## src/rtl/add_sub_pkg.sv

```systemverilog
// Shared definitions for the pipelined adder/subtractor: chunk sizing, the
// configuration legality rule and the per-stage flag record.
package add_sub_pkg;

  function automatic int chunk_w(input int n, input int stages);
    return n / stages;
  endfunction

  // Legal configurations split N into 1..N equal chunks.
  function automatic bit cfg_ok(input int n, input int stages);
    return (stages >= 1) && (stages <= n) && ((n % stages) == 0);
  endfunction

  typedef struct packed {
    logic carry;  // carry into the next chunk; carry out of bit N-1 at the last stage
    logic zero;   // AND of the per-chunk zero bits completed so far
    logic c_msb;  // carry into the top bit of this stage's chunk
  } stage_flags_t;

endpackage

```

## src/rtl/add_chunk.sv

```systemverilog
// Combinational W-bit ripple-carry slice built from full adders; also exposes
// the carry into its top bit for signed-overflow detection.
module add_chunk
  import add_sub_pkg::*;
#(
  parameter int W = 8
) (
  input  logic [W-1:0] a,
  input  logic [W-1:0] b,
  input  logic         cin,
  output logic [W-1:0] s,
  output logic         cout,
  output logic         c_msb
);

  logic [W:0] c;

  always_comb begin
    c    = '0;
    s    = '0;
    c[0] = cin;
    for (int i = 0; i < W; i++) begin
      s[i]     = a[i] ^ b[i] ^ c[i];
      c[i + 1] = (a[i] & b[i]) | (c[i] & (a[i] ^ b[i]));
    end
  end

  assign cout  = c[W];
  assign c_msb = c[W - 1];

endmodule

```

## src/rtl/add_sub_pipe.sv

```systemverilog
// Pipelined N-bit adder/subtractor: one W-bit chunk per stage with the
// inter-chunk carry registered, valid/ready on both sides.
module add_sub_pipe
  import add_sub_pkg::*;
#(
  parameter int N      = 32,
  parameter int STAGES = 4
) (
  input  logic         clk,
  input  logic         rst,
  input  logic         in_valid,
  output logic         in_ready,
  input  logic [N-1:0] a,
  input  logic [N-1:0] b,
  input  logic         cin,
  input  logic         sub,
  output logic         out_valid,
  input  logic         out_ready,
  output logic [N-1:0] s,
  output logic         cout,
  output logic         ovf,
  output logic         zero
);

  localparam int W = chunk_w(N, STAGES);

  if (!cfg_ok(N, STAGES)) begin : g_bad_cfg
    $error("add_sub_pipe: STAGES must lie in 1..N and divide N exactly");
  end

  // Handshake: a beat moves on either side only in a cycle where valid and
  // ready are both high; valid never waits on ready, and a stage refills
  // whenever it is empty or its successor is taking its beat.
  logic [STAGES:0]   rdy;
  logic [STAGES-1:0] v_q, v_d, src_v, src_z;

  logic [N-1:0]  a_q [STAGES];
  logic [N-1:0]  a_d [STAGES];
  logic [N-1:0]  bp_q [STAGES];
  logic [N-1:0]  bp_d [STAGES];
  logic [N-1:0]  res_q [STAGES];
  logic [N-1:0]  res_d [STAGES];
  stage_flags_t  fl_q [STAGES];
  stage_flags_t  fl_d [STAGES];

  logic [N-1:0]  src_a [STAGES];
  logic [N-1:0]  src_b [STAGES];
  logic [N-1:0]  src_res [STAGES];

  logic [STAGES-1:0][W-1:0] ch_a, ch_b, ch_s;
  logic [STAGES-1:0]        ch_c, ch_co, ch_cm;

  always_comb begin : ready_chain
    logic r;
    r           = out_ready;
    rdy         = '0;
    rdy[STAGES] = r;
    for (int k = STAGES - 1; k >= 0; k--) begin
      r      = !v_q[k] || r;
      rdy[k] = r;
    end
  end

  // Stage 0 takes the ports; the operand is complemented once on entry so
  // later stages only ever add.
  always_comb begin : stage_inputs
    src_a[0]   = a;
    src_b[0]   = sub ? ~b : b;
    src_res[0] = '0;
    src_z[0]   = 1'b1;
    src_v[0]   = in_valid;
    ch_c       = '0;
    ch_c[0]    = sub | cin;
    for (int k = 1; k < STAGES; k++) begin
      src_a[k]   = a_q[k - 1];
      src_b[k]   = bp_q[k - 1];
      src_res[k] = res_q[k - 1];
      src_z[k]   = fl_q[k - 1].zero;
      src_v[k]   = v_q[k - 1];
      ch_c[k]    = fl_q[k - 1].carry;
    end
    for (int k = 0; k < STAGES; k++) begin
      ch_a[k] = src_a[k][k*W +: W];
      ch_b[k] = src_b[k][k*W +: W];
    end
  end

  for (genvar k = 0; k < STAGES; k++) begin : g_chunk
    add_chunk #(.W(W)) u_chunk (
      .a     (ch_a[k]),
      .b     (ch_b[k]),
      .cin   (ch_c[k]),
      .s     (ch_s[k]),
      .cout  (ch_co[k]),
      .c_msb (ch_cm[k])
    );
  end

  always_comb begin : next_state
    v_d = v_q;
    for (int k = 0; k < STAGES; k++) begin
      a_d[k]   = a_q[k];
      bp_d[k]  = bp_q[k];
      res_d[k] = res_q[k];
      fl_d[k]  = fl_q[k];
      if (rdy[k]) begin
        v_d[k]                = src_v[k];
        a_d[k]                = src_a[k];
        bp_d[k]               = src_b[k];
        res_d[k]              = src_res[k];
        res_d[k][k*W +: W]    = ch_s[k];
        fl_d[k].carry         = ch_co[k];
        fl_d[k].zero          = src_z[k] & (ch_s[k] == '0);
        fl_d[k].c_msb         = ch_cm[k];
      end
    end
  end

  always_ff @(posedge clk or posedge rst) begin
    if (rst) begin
      v_q <= '0;
      for (int k = 0; k < STAGES; k++) begin
        a_q[k]   <= '0;
        bp_q[k]  <= '0;
        res_q[k] <= '0;
        fl_q[k]  <= '0;
      end
    end else begin
      v_q <= v_d;
      for (int k = 0; k < STAGES; k++) begin
        a_q[k]   <= a_d[k];
        bp_q[k]  <= bp_d[k];
        res_q[k] <= res_d[k];
        fl_q[k]  <= fl_d[k];
      end
    end
  end

  assign in_ready  = rdy[0];
  assign out_valid = v_q[STAGES - 1];
  assign s         = res_q[STAGES - 1];
  assign cout      = fl_q[STAGES - 1].carry;
  assign ovf       = fl_q[STAGES - 1].carry ^ fl_q[STAGES - 1].c_msb;
  assign zero      = fl_q[STAGES - 1].zero;

endmodule
```

## config.mk

```make
export PLATFORM = ihp-sg13g2
export DESIGN_NAME = add_sub_pipe
export DESIGN_NICKNAME = d
export VERILOG_FILES = /design/src/rtl/add_sub_pkg.sv /design/src/rtl/add_chunk.sv /design/src/rtl/add_sub_pipe.sv
export SDC_FILE = /design/constraint.sdc
export NUM_CORES = 1
export LEC_CHECK = 0
export BUFFER_PORTS_ARGS = -buffer_cell sg13g2_buf_4
export CAP_MARGIN = 10
export CORE_MARGIN = 17
export CORE_UTILIZATION = 35
export CTS_BUF_LIST = sg13g2_buf_4 sg13g2_buf_8
export CTS_CLUSTER_DIAMETER = 60
export CTS_CLUSTER_SIZE = 4
export DETAILED_ROUTE_END_ITERATION = 7
export GPL_ROUTABILITY_DRIVEN = 1
export SLEW_MARGIN = 30
export SYNTH_ARGS = -nofsm -noshare
export SYNTH_HDL_FRONTEND = slang
export SYNTH_HIERARCHICAL = 1
export SYNTH_SLANG_ARGS = --single-unit
```

## constraint.sdc

```tcl
create_clock -name clk -period 4.1 [get_ports clk]
set_clock_uncertainty 0.05 [all_clocks]
set_input_delay 0.205 -clock clk [delete_from_list [all_inputs] [get_ports clk]]
set_output_delay 0.205 -clock clk [all_outputs]
set_load 0.01 [all_outputs]
```

# Word level (Yosys, flattened, before mapping)
# Index checks and enable logic that the tools add are counted.
[word_totals]
regBits = 285
latchBits = 0
ramBits = 0
mem_bits_ro = 0
input_bits = 70
out_inout_bits = 37
wordCells = 202
mem_count = 0
[classes]
n_addsub = 0
multipliers = 0
div = 0
order_cmp = 0
eq_ne = 0
shifts = 0
mux = 1
bitwise = 166
n_reduce_logical = 12
[op_table]
columns = ["op", "n"]
rows = [
  ["1-bit bitwise AND", 67],
  ["1-bit bitwise XOR", 65],
  ["1-bit bitwise OR", 33],
  ["8-bit logical NOT", 4],
  ["32-bit two-way mux", 1],
  ["32-bit inverter", 1],
  ["1-bit logical NOT", 4],
  ["1-bit logical OR", 4],
]

# Longest topological paths before layout
# Gate-level depths: netlist of the first run.
[depth]
depth_word = 19
depth_mapped = 12

# By module
# Netlist of the first run, hierarchy kept.
[modules_own_cells]
columns = ["module", "n_inst", "cells_each", "area_per_inst_um2", "seq_area_each_um2"]
rows = [
  ["add_sub_pipe", 1, 494, 14134.2, 9258.9],
  ["add_chunk", 4, 55, 589.6, 0.0],
]

# Worst setup path after synthesis of the first run
# No wires, ideal clock.
[synth_timing]
kind = "in2reg"
startpoint = "in sub"
endpoint = "reg fl_q[10] in the netlist's numbering"
setup_time_ns = 0.118
arrival_time_ns = 1.561
required_time_ns = 3.932
path_slack_ns = 2.371
path_stages = 12
cell_sequence = "buf_2 > buf_2 > xor2_1 > a21oi_1 > o21ai_1 > nand2b_1 > a21oi_1 > a21oi_1 > xnor2_1 > nor4_1 > and2_1 > mux2_1"
[synth_lines]
columns = ["item", "line", "source"]
rows = [
  ["from (decl)", "add_sub_pipe.sv:16", "input logic sub,"],
  ["to (signal, indexed assignment)", "add_sub_pipe.sv:134", "fl_q[k] <= fl_d[k];"],
  ["to (decl)", "add_sub_pipe.sv:43", "stage_flags_t fl_q [STAGES];"],
]

# Final worst setup path of the first run
[layout_timing]
startpoint = "reg v_q[3]"
endpoint = "out in_ready"
[layout_via]
elab_chain_len = 5
[layout_rtl]
columns = ["item", "line", "source"]
rows = [
  ["from (decl)", "add_sub_pipe.sv:35", "logic [STAGES-1:0] v_q, v_d, src_v, src_z;"],
  ["from (signal assigned)", "add_sub_pipe.sv:129", "v_q <= v_d;"],
  ["1-bit logical NOT", "add_sub_pipe.sv:59", "r = !v_q[k] || r;"],
  ["1-bit logical OR (4 in a row)", "add_sub_pipe.sv:59", ""],
  ["to (decl)", "add_sub_pipe.sv:12", "output logic in_ready,"],
]
# Every way passes these cells.

==> results.md, run 1 <==
- The total area of multi-input combinational cells is 0.006389 mm^2.
- The number of hold-slack violations in the final timing report is 0.
- The biggest area contributor in the post-synthesis netlist is sg13g2_dfrbpq_1.
- The number of nets still failing antenna checks after routing is 0.
- The pin count of the biggest net entering global routing is 17.
- The share of the synthesized area in the top cell type is 56.14%.
- The number of setup buffers added after CTS is 0.
- The max-fanout violation count came to 1.
- The number of fillers in the final layout is 2,706.
- For this design, the slowest cell found on the critical path is sg13g2_nand3_1.
- The total net switching power is 1.189 mW.
- After synthesis, flip-flops and latches occupy 56.14% of the total area.
- The warning count from the yosys run is 7.
- In this run the vertical extent of the chip is 251.1 um.
- Based on the critical path, the design can be clocked at up to 548.1 MHz.
- Detailed routing placed a total of 11,510 um of wire on Metal3.
- The full die area is 0.06304 mm^2.
- The hold buffer count at cts is 0.
- The static power due to leakage is 1822 nW.
- The final weighted congestion in routability-driven placement is 0.4979.
- The run finished, with violations left.
- The design received a total of 0 well taps at floorplan.
- The clock transition at the registers of the reported paths is 0.03 ns.
- Counting every sink on the clock net gives 189.
- The register cell area after layout is 0.009259 mm^2.
- The total detailed-routing wirelength is 25,160 um.
- The first detailed-routing pass took 4 iterations.
- The transition time of the tightest slew-check pin is 0.2945 ns.
- The routed length on Metal4 is 29 um.
- The via count of the first global-routing pass was 5,883.
- Dividing total power by cell area gives a power density of 317.2 mW/mm^2.
- The cell seen most often among critical-path stages is sg13g2_buf_1.
- The relative area change from synthesis to final layout is 14.46%.
- The relative contribution of the clock network to total power is 23.1%.
- The largest fanout on the critical path is 7.
- Net switching is 19.85% of the power.
- Summed over all layers, the global routing overflow is 0.
- In this run, the number of DRC markers left after iteration 0 of detailed routing was 158.
- The tree is rooted in a sg13g2_buf_8.
- The share of cells above drive strength 1 is 19.13%.
- Setup repair after global routing left no endpoint under its margin.
- Across every metal layer, demand over resource in global routing totals 5.480%.
- In this run the tool buffered the top-level ports with 106 buffer cells.
- The gate family responsible for the most delay along the worst path is buffers and inverters.
- The first-pass GRT wire length is 39,670 um.
- Routed signal wires occupy layers up through Metal4.
- Each instance of the synthesized netlist takes up on average 23.10 um^2.
- In this design, the stage delay of the slowest critical-path cell is 0.31 ns.
- After synthesis, the cell types taking the most area are sg13g2_dfrbpq_1 56%, sg13g2_mux2_1 20%, sg13g2_xor2_1 4.3%.
- Clock latency on the worst-skew pair, taken at its later pin, is 0.30 ns.
- The critical path startpoint category is a register.
- Setup violations remaining at the end of the flow were counted as 0.
- Counting every instance in the synthesized netlist gives 714.
- The required time of the worst setup path is 3.85 ns.
- The number of vias in the routed layout is 5,165.
- In this run the horizontal extent of the chip is 251.1 um.
- In this run the worst hold path is classified as in2reg.
- The final critical path takes up 44.50% of the cycle.
- The number of antenna diodes in the final layout is 0.
- The count of unique library cells instantiated by Yosys is 31.
- The critical path contains buffers and inverters numbering 3 combined.
- The largest buffer count on any clock path is 3.
- After floorplanning, the core was divided into 56 placement rows.
- The post-route minimum period is 1.824 ns.
- The TritonCTS clock tree is done.
- After clock tree synthesis, the repair step resized 0 gates.
- The detailed placer's ending HPWL is 19,900 um.
- The area of the core is 0.04582 mm^2.
- Setup total negative slack on the finished layout was measured at 0 ns.
- The number of nets in the finished design is 947.
- Counting every net in the synthesized netlist gives 784.
- The number of synthesized register bits is 189.
- Across the VDD grid, the largest voltage drop is 0.004451 V.
- For this run, design rule violations remaining after detail routing come to 0.
- The power consumption is 5.987 mW.
- The tool flagged a number of max-cap violations equal to 0.
- The kind of end point of the critical path is an output port.
- The number of CTS-inserted buffers is 49.
- The portion of total power attributed to sequential cells is 57.4%.
- The share of total power dissipated in combinational logic is 19.6%.
- The detailed-route wire length per cell is 28.66 um.
- The worst endpoint data arrival time is 1.57 ns.
- The H-tree generated during clock tree synthesis spans 5 levels.
- The critical path in this run is classified as reg2out.
- The boundary pin count is 107.
- Using the TritonRoute via totals, the vias-per-cell ratio works out to 5.883.
- The number of antenna violations at the first check in global routing is 0.
- The final count of pins violating max slew came to 0.
- After detailed routing, the wire length on Metal2 is 13,620 um.
- The internal power of the cells totals 4.796 mW.
- Measured against its own limit, the worst slew margin works out to 88.25%.
- Walking the worst path, the cells encountered are nor2b_2 > nand3_1 > buf_1 > buf_1 > buf_4.
- The final reports fail on fanout limit.
- The mapped cell area is 0.01649 mm^2.
- The initial core utilization is 35.99%.
==> cells in the mapped netlist <==
cell,instances
sg13g2_nor2b_1,4
sg13g2_a21oi_2,4
sg13g2_nand3b_1,4
sg13g2_buf_1,32
sg13g2_nor2_1,40
sg13g2_buf_8,5
sg13g2_buf_16,6
sg13g2_a22oi_1,8
sg13g2_mux2_1,183
sg13g2_nand2_1,6
sg13g2_or2_1,10
sg13g2_a21o_1,8
sg13g2_a21oi_1,24
sg13g2_or2_2,4
sg13g2_dfrbpq_1,189
sg13g2_xnor2_1,48
sg13g2_inv_1,10
sg13g2_nand4_1,2
sg13g2_nand3_1,6
sg13g2_nor2b_2,1
sg13g2_and2_1,11
sg13g2_nor4_1,5
sg13g2_buf_2,9
sg13g2_o21ai_1,14
sg13g2_nor2_2,4
sg13g2_xor2_1,49
sg13g2_nand2b_1,8
sg13g2_buf_4,6
sg13g2_nor3_1,9
sg13g2_and4_1,1
sg13g2_a221oi_1,4
==> final cells by class <==
cell class / count / area share, %
sequential: 189 / 49.05
timing repair buffer: 170 / 10.61
inverter: 10 / 0.2884
multi-input combinational: 457 / 33.84
clock inverter: 3 / 0.08651
clock buffer: 49 / 6.123
==> routing by layer <==
layer	vias to the layer above	global-route usage [%]
Metal1	2916	-
Metal2	2238	12.94
Metal3	11	9.321
Metal4	0	0
Metal5	-	0
==> state kept, by name, summed over array words and instances, names as in the netlist <==
signal  cells
a_q        48
bp_q       48
res_q      48
s          32
fl_q        4
v_q         4
ch_c        3
cout        1
zero        1
==> final timing paths <==
check,start,end,slack (ns),cells after the start
min,in_valid,v_q[0]$_DFFE_PP0P_,0.03,2
max,v_q[3]$_DFFE_PP0P_,in_ready,2.28,5
min reg2reg,v_q[1]$_DFFE_PP0P_,v_q[2]$_DFFE_PP0P_,0.24,1
max in group asynchronous,rst,bp_q[112]$_DFFE_PP0P_,2.83,6
max reg2reg,v_q[3]$_DFFE_PP0P_,a_q[118]$_DFFE_PP0P_,2.38,6
min in group asynchronous,rst,fl_q[0]$_DFFE_PP0P_,0.21,2
==> through the flow <==
step,std cells,instance area [um^2],worst slack [ns],hold slack [ns],util [%]
after global routing,878,18880,2.084,0.001524,41.19
after CTS,878,18880,2.199,0.003207,41.19
after global placement,826,17700,2.185,0.2255,38.64
final,878,18880,2.276,0.02528,41.19
after floorplan,714,16490,0.4302,0.2117,-
after detailed placement,826,17700,2.165,0.2312,38.64
==> cell families (layout without fill, tap and decap cells) <==
kind of cell	count (synthesis)	count (layout)	synth area share [%]
AO/OA/AOI/OAI	62	62	3.937
XOR/XNOR	97	97	8.537
buffers and inverters	68	232	5.127
flip-flops	189	189	56.14
multiplexers	183	183	20.13
AND/OR/NAND/NOR	115	115	6.128
==> layout by cell type, fill, tap and decap left out, types with 6 or more instances in the layout <==
cell type	n
sg13g2_dfrbpq_1	189
sg13g2_mux2_1	183
sg13g2_buf_4	106
sg13g2_buf_1	64
sg13g2_xor2_1	49
sg13g2_buf_8	49
sg13g2_xnor2_1	48
sg13g2_nor2_1	40
sg13g2_a21oi_1	24
sg13g2_o21ai_1	14
sg13g2_inv_1	13
sg13g2_and2_1	11
sg13g2_or2_1	10
sg13g2_nor3_1	9
sg13g2_nand2b_1	8
sg13g2_a22oi_1	8
sg13g2_a21o_1	8
sg13g2_nand3_1	6
sg13g2_nand2_1	6
==> power by group through the flow <==
stage	Clock, mW	Combinational [mW]	Sequential, mW
after floorplan	0	0.912	3.40
after global placement	0	1.18	3.46
after detailed placement	0	1.19	3.47
after CTS	1.41	1.20	3.45
after global routing	1.49	1.30	3.50
final	1.38	1.17	3.43
Power figures use the tool's default switching activity.
==> inputs of run 2 (changes only) <==
Settings changed: ABC_AREA set to 1.
Clock period 4.1 ns to 1.9 ns, I/O delays scaled along.
==> run 2 against run 1 <==
  * The flow still finishes with violations (fanout limit)
  * First-iteration DRC count increased by 46%
  * Worst hold slack improved by 0.051 ns
  * Largest power group unchanged
  * Worst setup slack got worse by 2.0 ns
  * Utilization increased by 1.7 points
  * Sequential share of layout area decreased by 3.0 points
  * Via count increased by 25%
  * Die area increased by 0.51%
==> results.md, run 2 <==
- The run finished, with violations left.
- The final reports fail on fanout limit.
- The sequential share of the synthesized area was 55.81% (-0.33 points).
- The final cell count without fillers came to 1,200 (+37%).
- The total iterations of the first detailed-routing run is 4 (unchanged).
- The required time of the worst setup path was 1.75 ns (-2.10 ns).
- The number of fillers in the final layout is 2,812 (+3.9%).
- STA classifies the critical path startpoint as an input port.
- The synthesized design spends more area on one cell type than any other, namely sg13g2_dfrbpq_1.
- The transition time of the tightest slew-check pin came to 0.3426 ns (+0.04809 ns).
- The post-placement setup slack is 0.2298 ns (-1.935 ns).
- The row count is 57 (+1.8%).
- The worst path needs 1.640 ns of the cycle, external delays included.
- The relative slew slack came to 86.34% (-1.9 points).
- The count of unique library cells instantiated by Yosys is 21 (-32%).
- The pin count of the biggest net entering global routing is 17 (unchanged).
- The total area of multi-input combinational cells is 0.006109 mm^2 (-4.4%).
- The stage delay of the slowest cell on the critical path is 0.37 ns (+0.06 ns).
- The relative area change from synthesis to final layout is 21.25%.
- The number of sinks driven by the clock tree is 189 (unchanged).
- The via density per instance is 5.396 (-8.3%).
- The number of synthesized register bits came to 189 (unchanged).
- The full die area came to 0.06336 mm^2 (+0.51%).
- The total detailed-routing wirelength was 27,440 um (+9.0%).
- The total net switching power is 2.691 mW (+130%).
- The initial core utilization is 35.41% (-0.58 points).
- The number of placed instances with taps included is 1,097 (+33%).
- The total overflow reported by the global router came to 0 (unchanged).
- The overall routing resource usage came to 5.897% (+0.42 points).
- The max-fanout violation count is 1 (unchanged).
- The average instance area after synthesis came to 17.14 um^2 (-26%).
- The net switching fraction of the power was 21.21% (+1.4 points).
- The synthesized netlist cell count is 968 (+36%).
- The floorplan die width is 251.7 um (+0.26%).
- Setup repair after global routing left no endpoint under its margin.
- The upper clock frequency limit is 609.9 MHz.
- The number of diodes added for antenna fixing was 0 (unchanged).
- The signal on the critical path passes through dlygate4sd3_1 > buf_4 > inv_1 > nand3_1 > nor2_2 > nand2_1 > buf_2 > buf_2 > buf_4.
- The worst register-to-register path ends at zero$_DFFE_PP0P_.
- The final hold slack came to 0.07630 ns (+0.05102 ns).
- The static power due to leakage is 1808 nW (-0.75%).
- The number of levels the H-tree was split into was 5 (unchanged).
- The number of vias in the routed layout is 6,475 (+25%).
- The share of the synthesized area in the top cell type is 55.81% (-0.33 points).
- The first-pass GRT wire length is 43,660 um (+10%).
- The number of nets still failing antenna checks after routing is 0 (unchanged).
- The number of antenna violations at the first check in global routing is 0 (unchanged).
- The net count of the mapped netlist is 1,038 (+32%).
- The min-delay analysis places its worst path in the category in2reg.
- The slack of the worst reg-to-reg path is 0.36 ns (-2.02 ns).
- The largest buffer count on any clock path was 3 (unchanged).
- The detailed placer's ending HPWL is 21,050 um (+5.8%).
- The clock insertion delay at the later pin of the skew report is 0.31 ns (about the same).
- The number of hold-slack violations in the final timing report is 0 (unchanged).
- The mapped cell area is 0.01659 mm^2 (+0.59%).
- The number of setup buffers added after CTS is 0 (unchanged).
- The detailed-route wire length per cell is 22.87 um (-20%).
- The most critical setup path has its startpoint at out_ready.
- The register cell area after layout is 0.009259 mm^2 (unchanged).
- The count of cell instances traversed by the critical path was 9 (+4).
- The number of remaining DRC errors came to 0 (unchanged).
- The slowest library cell on the worst path is sg13g2_dlygate4sd3_1.
- The number of CTS-inserted buffers was 49 (unchanged).
- The area of the core is 0.04685 mm^2 (+2.2%).
- The vertical extent of the die is 251.7 um (+0.26%).
- The launch instance of the worst register-to-register path is a_q[56]$_DFFE_PP0P_.
- The count of endpoints failing setup in the final report is 0 (unchanged).
- The via count of the first global-routing pass came to 7,012 (+19%).
- The number of tap cells inserted came to 0 (unchanged).
- The library cells used most frequently in the layout, excluding fill and tap cells, are 248 x sg13g2_nand2_1, 189 x sg13g2_dfrbpq_1, 106 x sg13g2_buf_4.
- The max-cap violation count is 0 (unchanged).
- The relative contribution of the clock network to total power came to 23.5% (+0.4 points).
- The kind of end point of the critical path is an output port.
- The final weighted congestion in routability-driven placement came to 0.5027 (+0.96%).
- The depth of the worst register-to-register path came to 21 (+15).
- The warning count from the yosys run is 7 (unchanged).
- The number of DRC markers in iteration 0 came to 230 (+46%).
- In the post-synthesis netlist, the cell with the most instances is sg13g2_nand2_1.
- The buffers plus inverters on the worst setup path is 6 (+3).
- The critical path in this run is classified as in2out.
- The share of cells above drive strength 1 is 17.75% (-1.4 points).
- The TritonCTS clock tree is done.
- The worst endpoint data arrival time came to 1.49 ns (-0.08 ns).
- The part of the total power dissipated in combinational logic is 19.4% (-0.2 points).
- The post-layout worst setup margin is 0.2604 ns (-2.015 ns).
- The number of nets in the finished design is 1,269 (+34%).
- The number of port buffers is 106 (unchanged).
- After layout, the worst path uses 86.29% of the clock period.
- The power per cell area is 630.9 mW/mm^2 (+99%).
- The portion of total power attributed to sequential cells was 57.1% (-0.3 points).
- In the post-synthesis netlist, the biggest area contributors are sg13g2_dfrbpq_1 56%, sg13g2_nand2_1 11%, sg13g2_xor2_1 7.4%.
- By count the netlist is led by 248 x sg13g2_nand2_1, 189 x sg13g2_dfrbpq_1, 85 x sg13g2_xor2_1, 74 x sg13g2_inv_1, 71 x sg13g2_o21ai_1.
- The largest fanout on the critical path is 8 (+1).
- The maximum ir drop on the vdd rail is 0.02419 V (+440%).
- The accumulated negative setup slack is 0 ns (unchanged).
- The final count of pins violating max slew is 0 (unchanged).
- The internal power of the cells is 9.999 mW (+110%).
- Among cell families on the critical path, the largest total delay comes from buffers and inverters.
- The library cell used most frequently in the layout, excluding fill and tap cells, is sg13g2_nand2_1.
- The largest registers in the layout are a_q x48, bp_q x48, res_q x48.
- The most used flip-flop cell after synthesis is sg13g2_dfrbpq_1.
- The last element of the critical path is in_ready.
- The clock transition at the registers of the reported paths is 0.03 ns (about the same).
- The boundary pin count is 107 (unchanged).
- In this run the clock root is driven by a sg13g2_buf_8.
run 2: cell count changes in the layout (fill, tap and decap cells not counted), sizes merged, moves of 15 or more:
| cell | before | now |
|---|---|---|
| buf | 219 | 258 |
| inv | 13 | 81 |
| nand2 | 6 | 292 |
| xnor2 | 48 | 4 |
| nand3 | 6 | 69 |
| dlygate4sd3 | 0 | 51 |
| xor2 | 49 | 85 |
| mux2 | 183 | 44 |
| a21oi | 28 | 13 |
| o21ai | 14 | 71 |
run 2: worst min path at each step:
| stage | start | endpoint | slack (ns) | depth (start not counted) |
|---|---|---|---|---|
| finish | b[7] | ch_c[1]$_DFFE_PP0P_ | 0.08 | 6 |
| global route | a[1] | res_q[97]$_DFFE_PP0P_ | 0.08 | 5 |
| CTS | b[7] | ch_c[1]$_DFFE_PP0P_ | 0.07 | 6 |
| detailed placement | in_valid | v_q[0]$_DFFE_PP0P_ | 0.21 | 2 |
| global placement | in_valid | v_q[0]$_DFFE_PP0P_ | 0.21 | 2 |
| floorplan | in_valid | v_q[0]$_DFFE_PP0P_ | 0.14 | 1 |
run 2: final cells by class:
cell class	count	share of cell area (%)
clock buffer	49	5.745
clock inverter	3	0.08118
inverter	78	2.246
multi-input combinational	621	30.37
sequential	189	46.03
timing repair buffer	260	15.53
run 2: power groups by stage:
stage	Combinational [mW]	Clock (mW)	Sequential, mW
after detailed placement	2.44	0	7.32
after global placement	2.41	0	7.30
after floorplan	1.76	0	7.13
after CTS	2.52	3.02	7.28
after global routing	2.77	3.19	7.37
final	2.46	2.98	7.25
run 2: timing repair:
action,4_1_cts,5_1_grt
gates resized for setup,0,1
setup endpoints to repair,0,1
endpoints found under the hold margin,51,0
hold buffers,51,0
run 2: worst min-delay path, stage by stage:
cell and delay, ns:
sg13g2_buf_4 0.06, sg13g2_xor2_1 0.07, sg13g2_nand2_1 0.04, sg13g2_nand2_1 0.05, sg13g2_nand2_1 0.04, sg13g2_nand2_1 0.04
run 2: logic make-up (layout without fill, tap and decap cells):
logic type	count (synthesis)	count (layout)	share of synthesized area (%)
muxes	44	44	4.812
AOI/OAI and AO/OA	84	84	4.593
and+or+nand+nor	404	404	19.63
DFF	189	189	55.81
buffers and inverters	158	390	7.371
xor gates and xnor gates	89	89	7.787
run 2: metal layers:
metal / global-route usage, % / wire length (um) / vias up
Metal1: - / - / 3629
Metal2: 13.55 / 13760 / 2792
Metal3: 10.32 / 13380 / 54
Metal4: 0 / 300 / 0
Metal5: 0 / 0 / -
run 2: metrics by stage:
step           utilization [%]  cell area (um^2)  power [mW]
2_1_floorplan                -             16600       8.896
3_3_place_gp             38.65             18110       9.710
3_5_place_dp             38.65             18110       9.759
4_1_cts                  42.93             20110       12.82
5_1_grt                  42.94             20120       13.33
6_report                 42.94             20120       12.69
==> inputs of run 3 (changes only) <==
Settings changed: CTS_BUF_LIST sg13g2_buf_4 sg13g2_buf_8 to unset.
==> run 3 against run 2 <==
  * The flow still finishes with violations (fanout limit)
  * Clock power increased by 24%
  * Non-clock buffer count grew 7
  * Utilization grew 0.99 points
  * Via count about the same
  * Maximum frequency about the same
  * Global-route usage about the same
  * Design area grew 2.3%
  * Cell count increased by 0.58%
  * Flip-flop and latch count did not move
  * First-iteration DRC count decreased by 11%
  * Register-to-register slack about the same
  * Critical path type is now reg2out
  * Highest routed layer unchanged
==> results.md, run 3 (same netlist as run 2, synthesis figures left out) <==
- The flow ran to the end, but the final reports show violations.
- The final reports fail on fanout limit.
- Relative to the synthesized area, the layout overhead comes to 24.04%.
- The number of fillers in the final layout is 2,784 (-1.0%).
- The internal power of the cells is 10.62 mW (+6.3%).
- The max-cap violation count is 0 (unchanged).
- The total detailed-routing wirelength is 27,640 um (+0.72%).
- The pin count of the biggest net entering global routing is 17 (unchanged).
- The final hold slack is 0.04058 ns (-0.03572 ns).
- The max-fanout violation count was 1 (unchanged).
- The number of nets in the finished design was 1,276 (+0.55%).
- The register cell area after layout is 0.009259 mm^2 (unchanged).
- The transition time of the tightest slew-check pin came to 0.3421 ns (-0.0005231 ns).
- The overall routing resource usage is 5.928% (+0.030 points).
- CTS placed an instance of sg13g2_buf_8 at the clock tree root.
- The post-route clock period utilization came to 86.36% (about the same).
- The number of DRC markers in iteration 0 was 205 (-11%).
- The power per cell area came to 652.3 mW/mm^2 (+3.4%).
- Setup repair after global routing left no endpoint under its margin.
- The upper clock frequency limit is 609.5 MHz (about the same).
- The worst register-to-register path begins at a_q[56]$_DFFE_PP0P_.
- The via density per instance is 5.368 (-0.52%).
- The part of the total power dissipated in combinational logic is 18.5% (-0.9 points).
- The detailed-route wire length per cell is 22.90 um (+0.13%).
- The clock transition at the registers of the reported paths is 0.03 ns (about the same).
- The number of setup buffers added after CTS is 0 (unchanged).
- The via count of the first global-routing pass was 7,031 (+0.27%).
- The number of vias in the routed layout is 6,479 (+0.062%).
- The number of antenna violations at the first check in global routing is 0 (unchanged).
- The number of nets still failing antenna checks after routing was 0 (unchanged).
- The largest fanout on the critical path is 8 (unchanged).
- The area of the core was 0.04685 mm^2 (unchanged).
- The total iterations of the first detailed-routing run is 4 (unchanged).
- The post-layout worst setup margin is 0.2592 ns (-0.001195 ns).
- In this run the worst setup path begins at v_q[2]$_DFFE_PP0P_.
- The net switching fraction of the power was 20.84% (-0.36 points).
- The initial core utilization is 35.41% (unchanged).
- The commonest non-fill, non-tap cell in the layout is sg13g2_nand2_1.
- The number of placed instances with taps included is 1,097 (unchanged).
- The TritonCTS clock tree is done.
- The clock insertion delay at the later pin of the skew report is 0.38 ns (+0.07 ns).
- The static power due to leakage was 1791 nW (-0.94%).
- The number of hold-slack violations in the final timing report is 0 (unchanged).
- The count of endpoints failing setup in the final report is 0 (unchanged).
- The slack of the worst reg-to-reg path is 0.36 ns (about the same).
- The relative contribution of the clock network to total power is 27.5% (+4.0 points).
- The critical path startpoint category is a register.
- The total overflow reported by the global router is 0 (unchanged).
- The library cells used most frequently in the layout, excluding fill and tap cells, are 248 x sg13g2_nand2_1, 189 x sg13g2_dfrbpq_1, 106 x sg13g2_buf_4.
- The startpoint of the worst hold path is a[6].
- The final cell count without fillers is 1,207 (+0.58%).
- In the final layout, the registers with the most flip-flops are a_q x48, bp_q x48, res_q x48.
- The maximum ir drop on the vdd rail came to 0.03007 V (+24%).
- The boundary pin count is 107 (unchanged).
- The post-route core utilization is 43.93% (+0.99 points).
- The portion of total power attributed to sequential cells is 54.0% (-3.1 points).
- The total net switching power is 2.798 mW (+3.9%).
- The post-placement setup slack is 0.2298 ns (unchanged).
- The number of port buffers is 106 (unchanged).
- The final weighted congestion in routability-driven placement is 0.5027 (unchanged).
- The required time of the worst setup path is 1.75 ns (about the same).
- The vertical extent of the die was 251.7 um (unchanged).
- The post-route minimum period was 1.641 ns (+0.001195 ns).
- The detailed placer's ending HPWL is 21,050 um (unchanged).
- The final count of pins violating max slew was 0 (unchanged).
- The number of remaining DRC errors is 0 (unchanged).
- The largest buffer count on any clock path is 3 (unchanged).
- The full die area is 0.06336 mm^2 (unchanged).
- The first-pass GRT wire length was 43,890 um (+0.53%).
- The number of CTS-inserted buffers is 49 (unchanged).
- The category of the most critical setup path is reg2out.
- The row count came to 57 (unchanged).
- The kind of end point of the critical path is an output port.
- The number of diodes added for antenna fixing came to 0 (unchanged).
- The accumulated negative setup slack is 0 ns (unchanged).
- The tightest min-delay check is of the in2reg type.
- The number of tap cells inserted came to 0 (unchanged).
- The floorplan die width came to 251.7 um (unchanged).
- The share of cells above drive strength 1 is 17.65% (-0.10 points).
- The number of levels the H-tree was split into is 5 (unchanged).
- The number of sinks driven by the clock tree is 189 (unchanged).
- The total area of multi-input combinational cells is 0.006109 mm^2 (unchanged).
- The worst endpoint data arrival time was 1.50 ns (about the same).
- The relative slew slack is 86.36% (about the same).
==> run 3: power groups by stage <==
stage / clock, mW / combinational, mW / sequential, mW
3_5_place_dp: 0 / 2.44 / 7.32
5_1_grt: 3.93 / 2.79 / 7.37
4_1_cts: 3.74 / 2.52 / 7.29
6_report: 3.69 / 2.48 / 7.25
3_3_place_gp: 0 / 2.41 / 7.30
2_1_floorplan: 0 / 1.76 / 7.13
==> run 3: worst paths after layout <==
check                                         endpoint  cells after the start
worst max-delay path                          in_ready                      6
min in group asynchronous         a_q[120]$_DFFE_PP0P_                      3
worst min-delay path            res_q[102]$_DFFE_PP0P_                      5
worst min register to register     a_q[91]$_DFFE_PP0P_                      2
max in group asynchronous            s[22]$_DFFE_PP0P_                      5
worst max register to register        zero$_DFFE_PP0P_                     21
==> run 3: final cells by class <==
cell class	instances	area share [%]
sequential	189	44.99
multi-input combinational	621	29.69
inverter	78	2.195
timing repair buffer	267	15.74
clock buffer	49	7.309
clock inverter	3	0.07935
==> run 3: critical path, stage by stage, from the launching register on <==
cell	delay, ns
sg13g2_dfrbpq_1	0.19
sg13g2_nand3_1	0.14
sg13g2_nor2_2	0.20
sg13g2_nand2_1	0.16
sg13g2_buf_2	0.18
sg13g2_buf_2	0.14
sg13g2_buf_4	0.09
==> run 3: metrics by stage <==
stage / power [mW] / area (um^2)
5_1_grt: 14.09 / 20580
3_5_place_dp: 9.759 / 18110
6_report: 13.42 / 20580
3_3_place_gp: 9.710 / 18110
2_1_floorplan: 8.896 / 16600
4_1_cts: 13.54 / 20500
==> run 3: timing repair <==
item	in CTS	in global routing
hold buffers	53	5
setup endpoints to repair	0	1
endpoints found under the hold margin	54	4
gates resized for setup	0	1
==> run 3: metal layers <==
layer	track usage [%]	routed length (um)	up-vias
Metal3	10.32	13330	37
Metal4	0	152	0
Metal1	-	-	3644
Metal2	13.69	14160	2798
Metal5	0	0	-
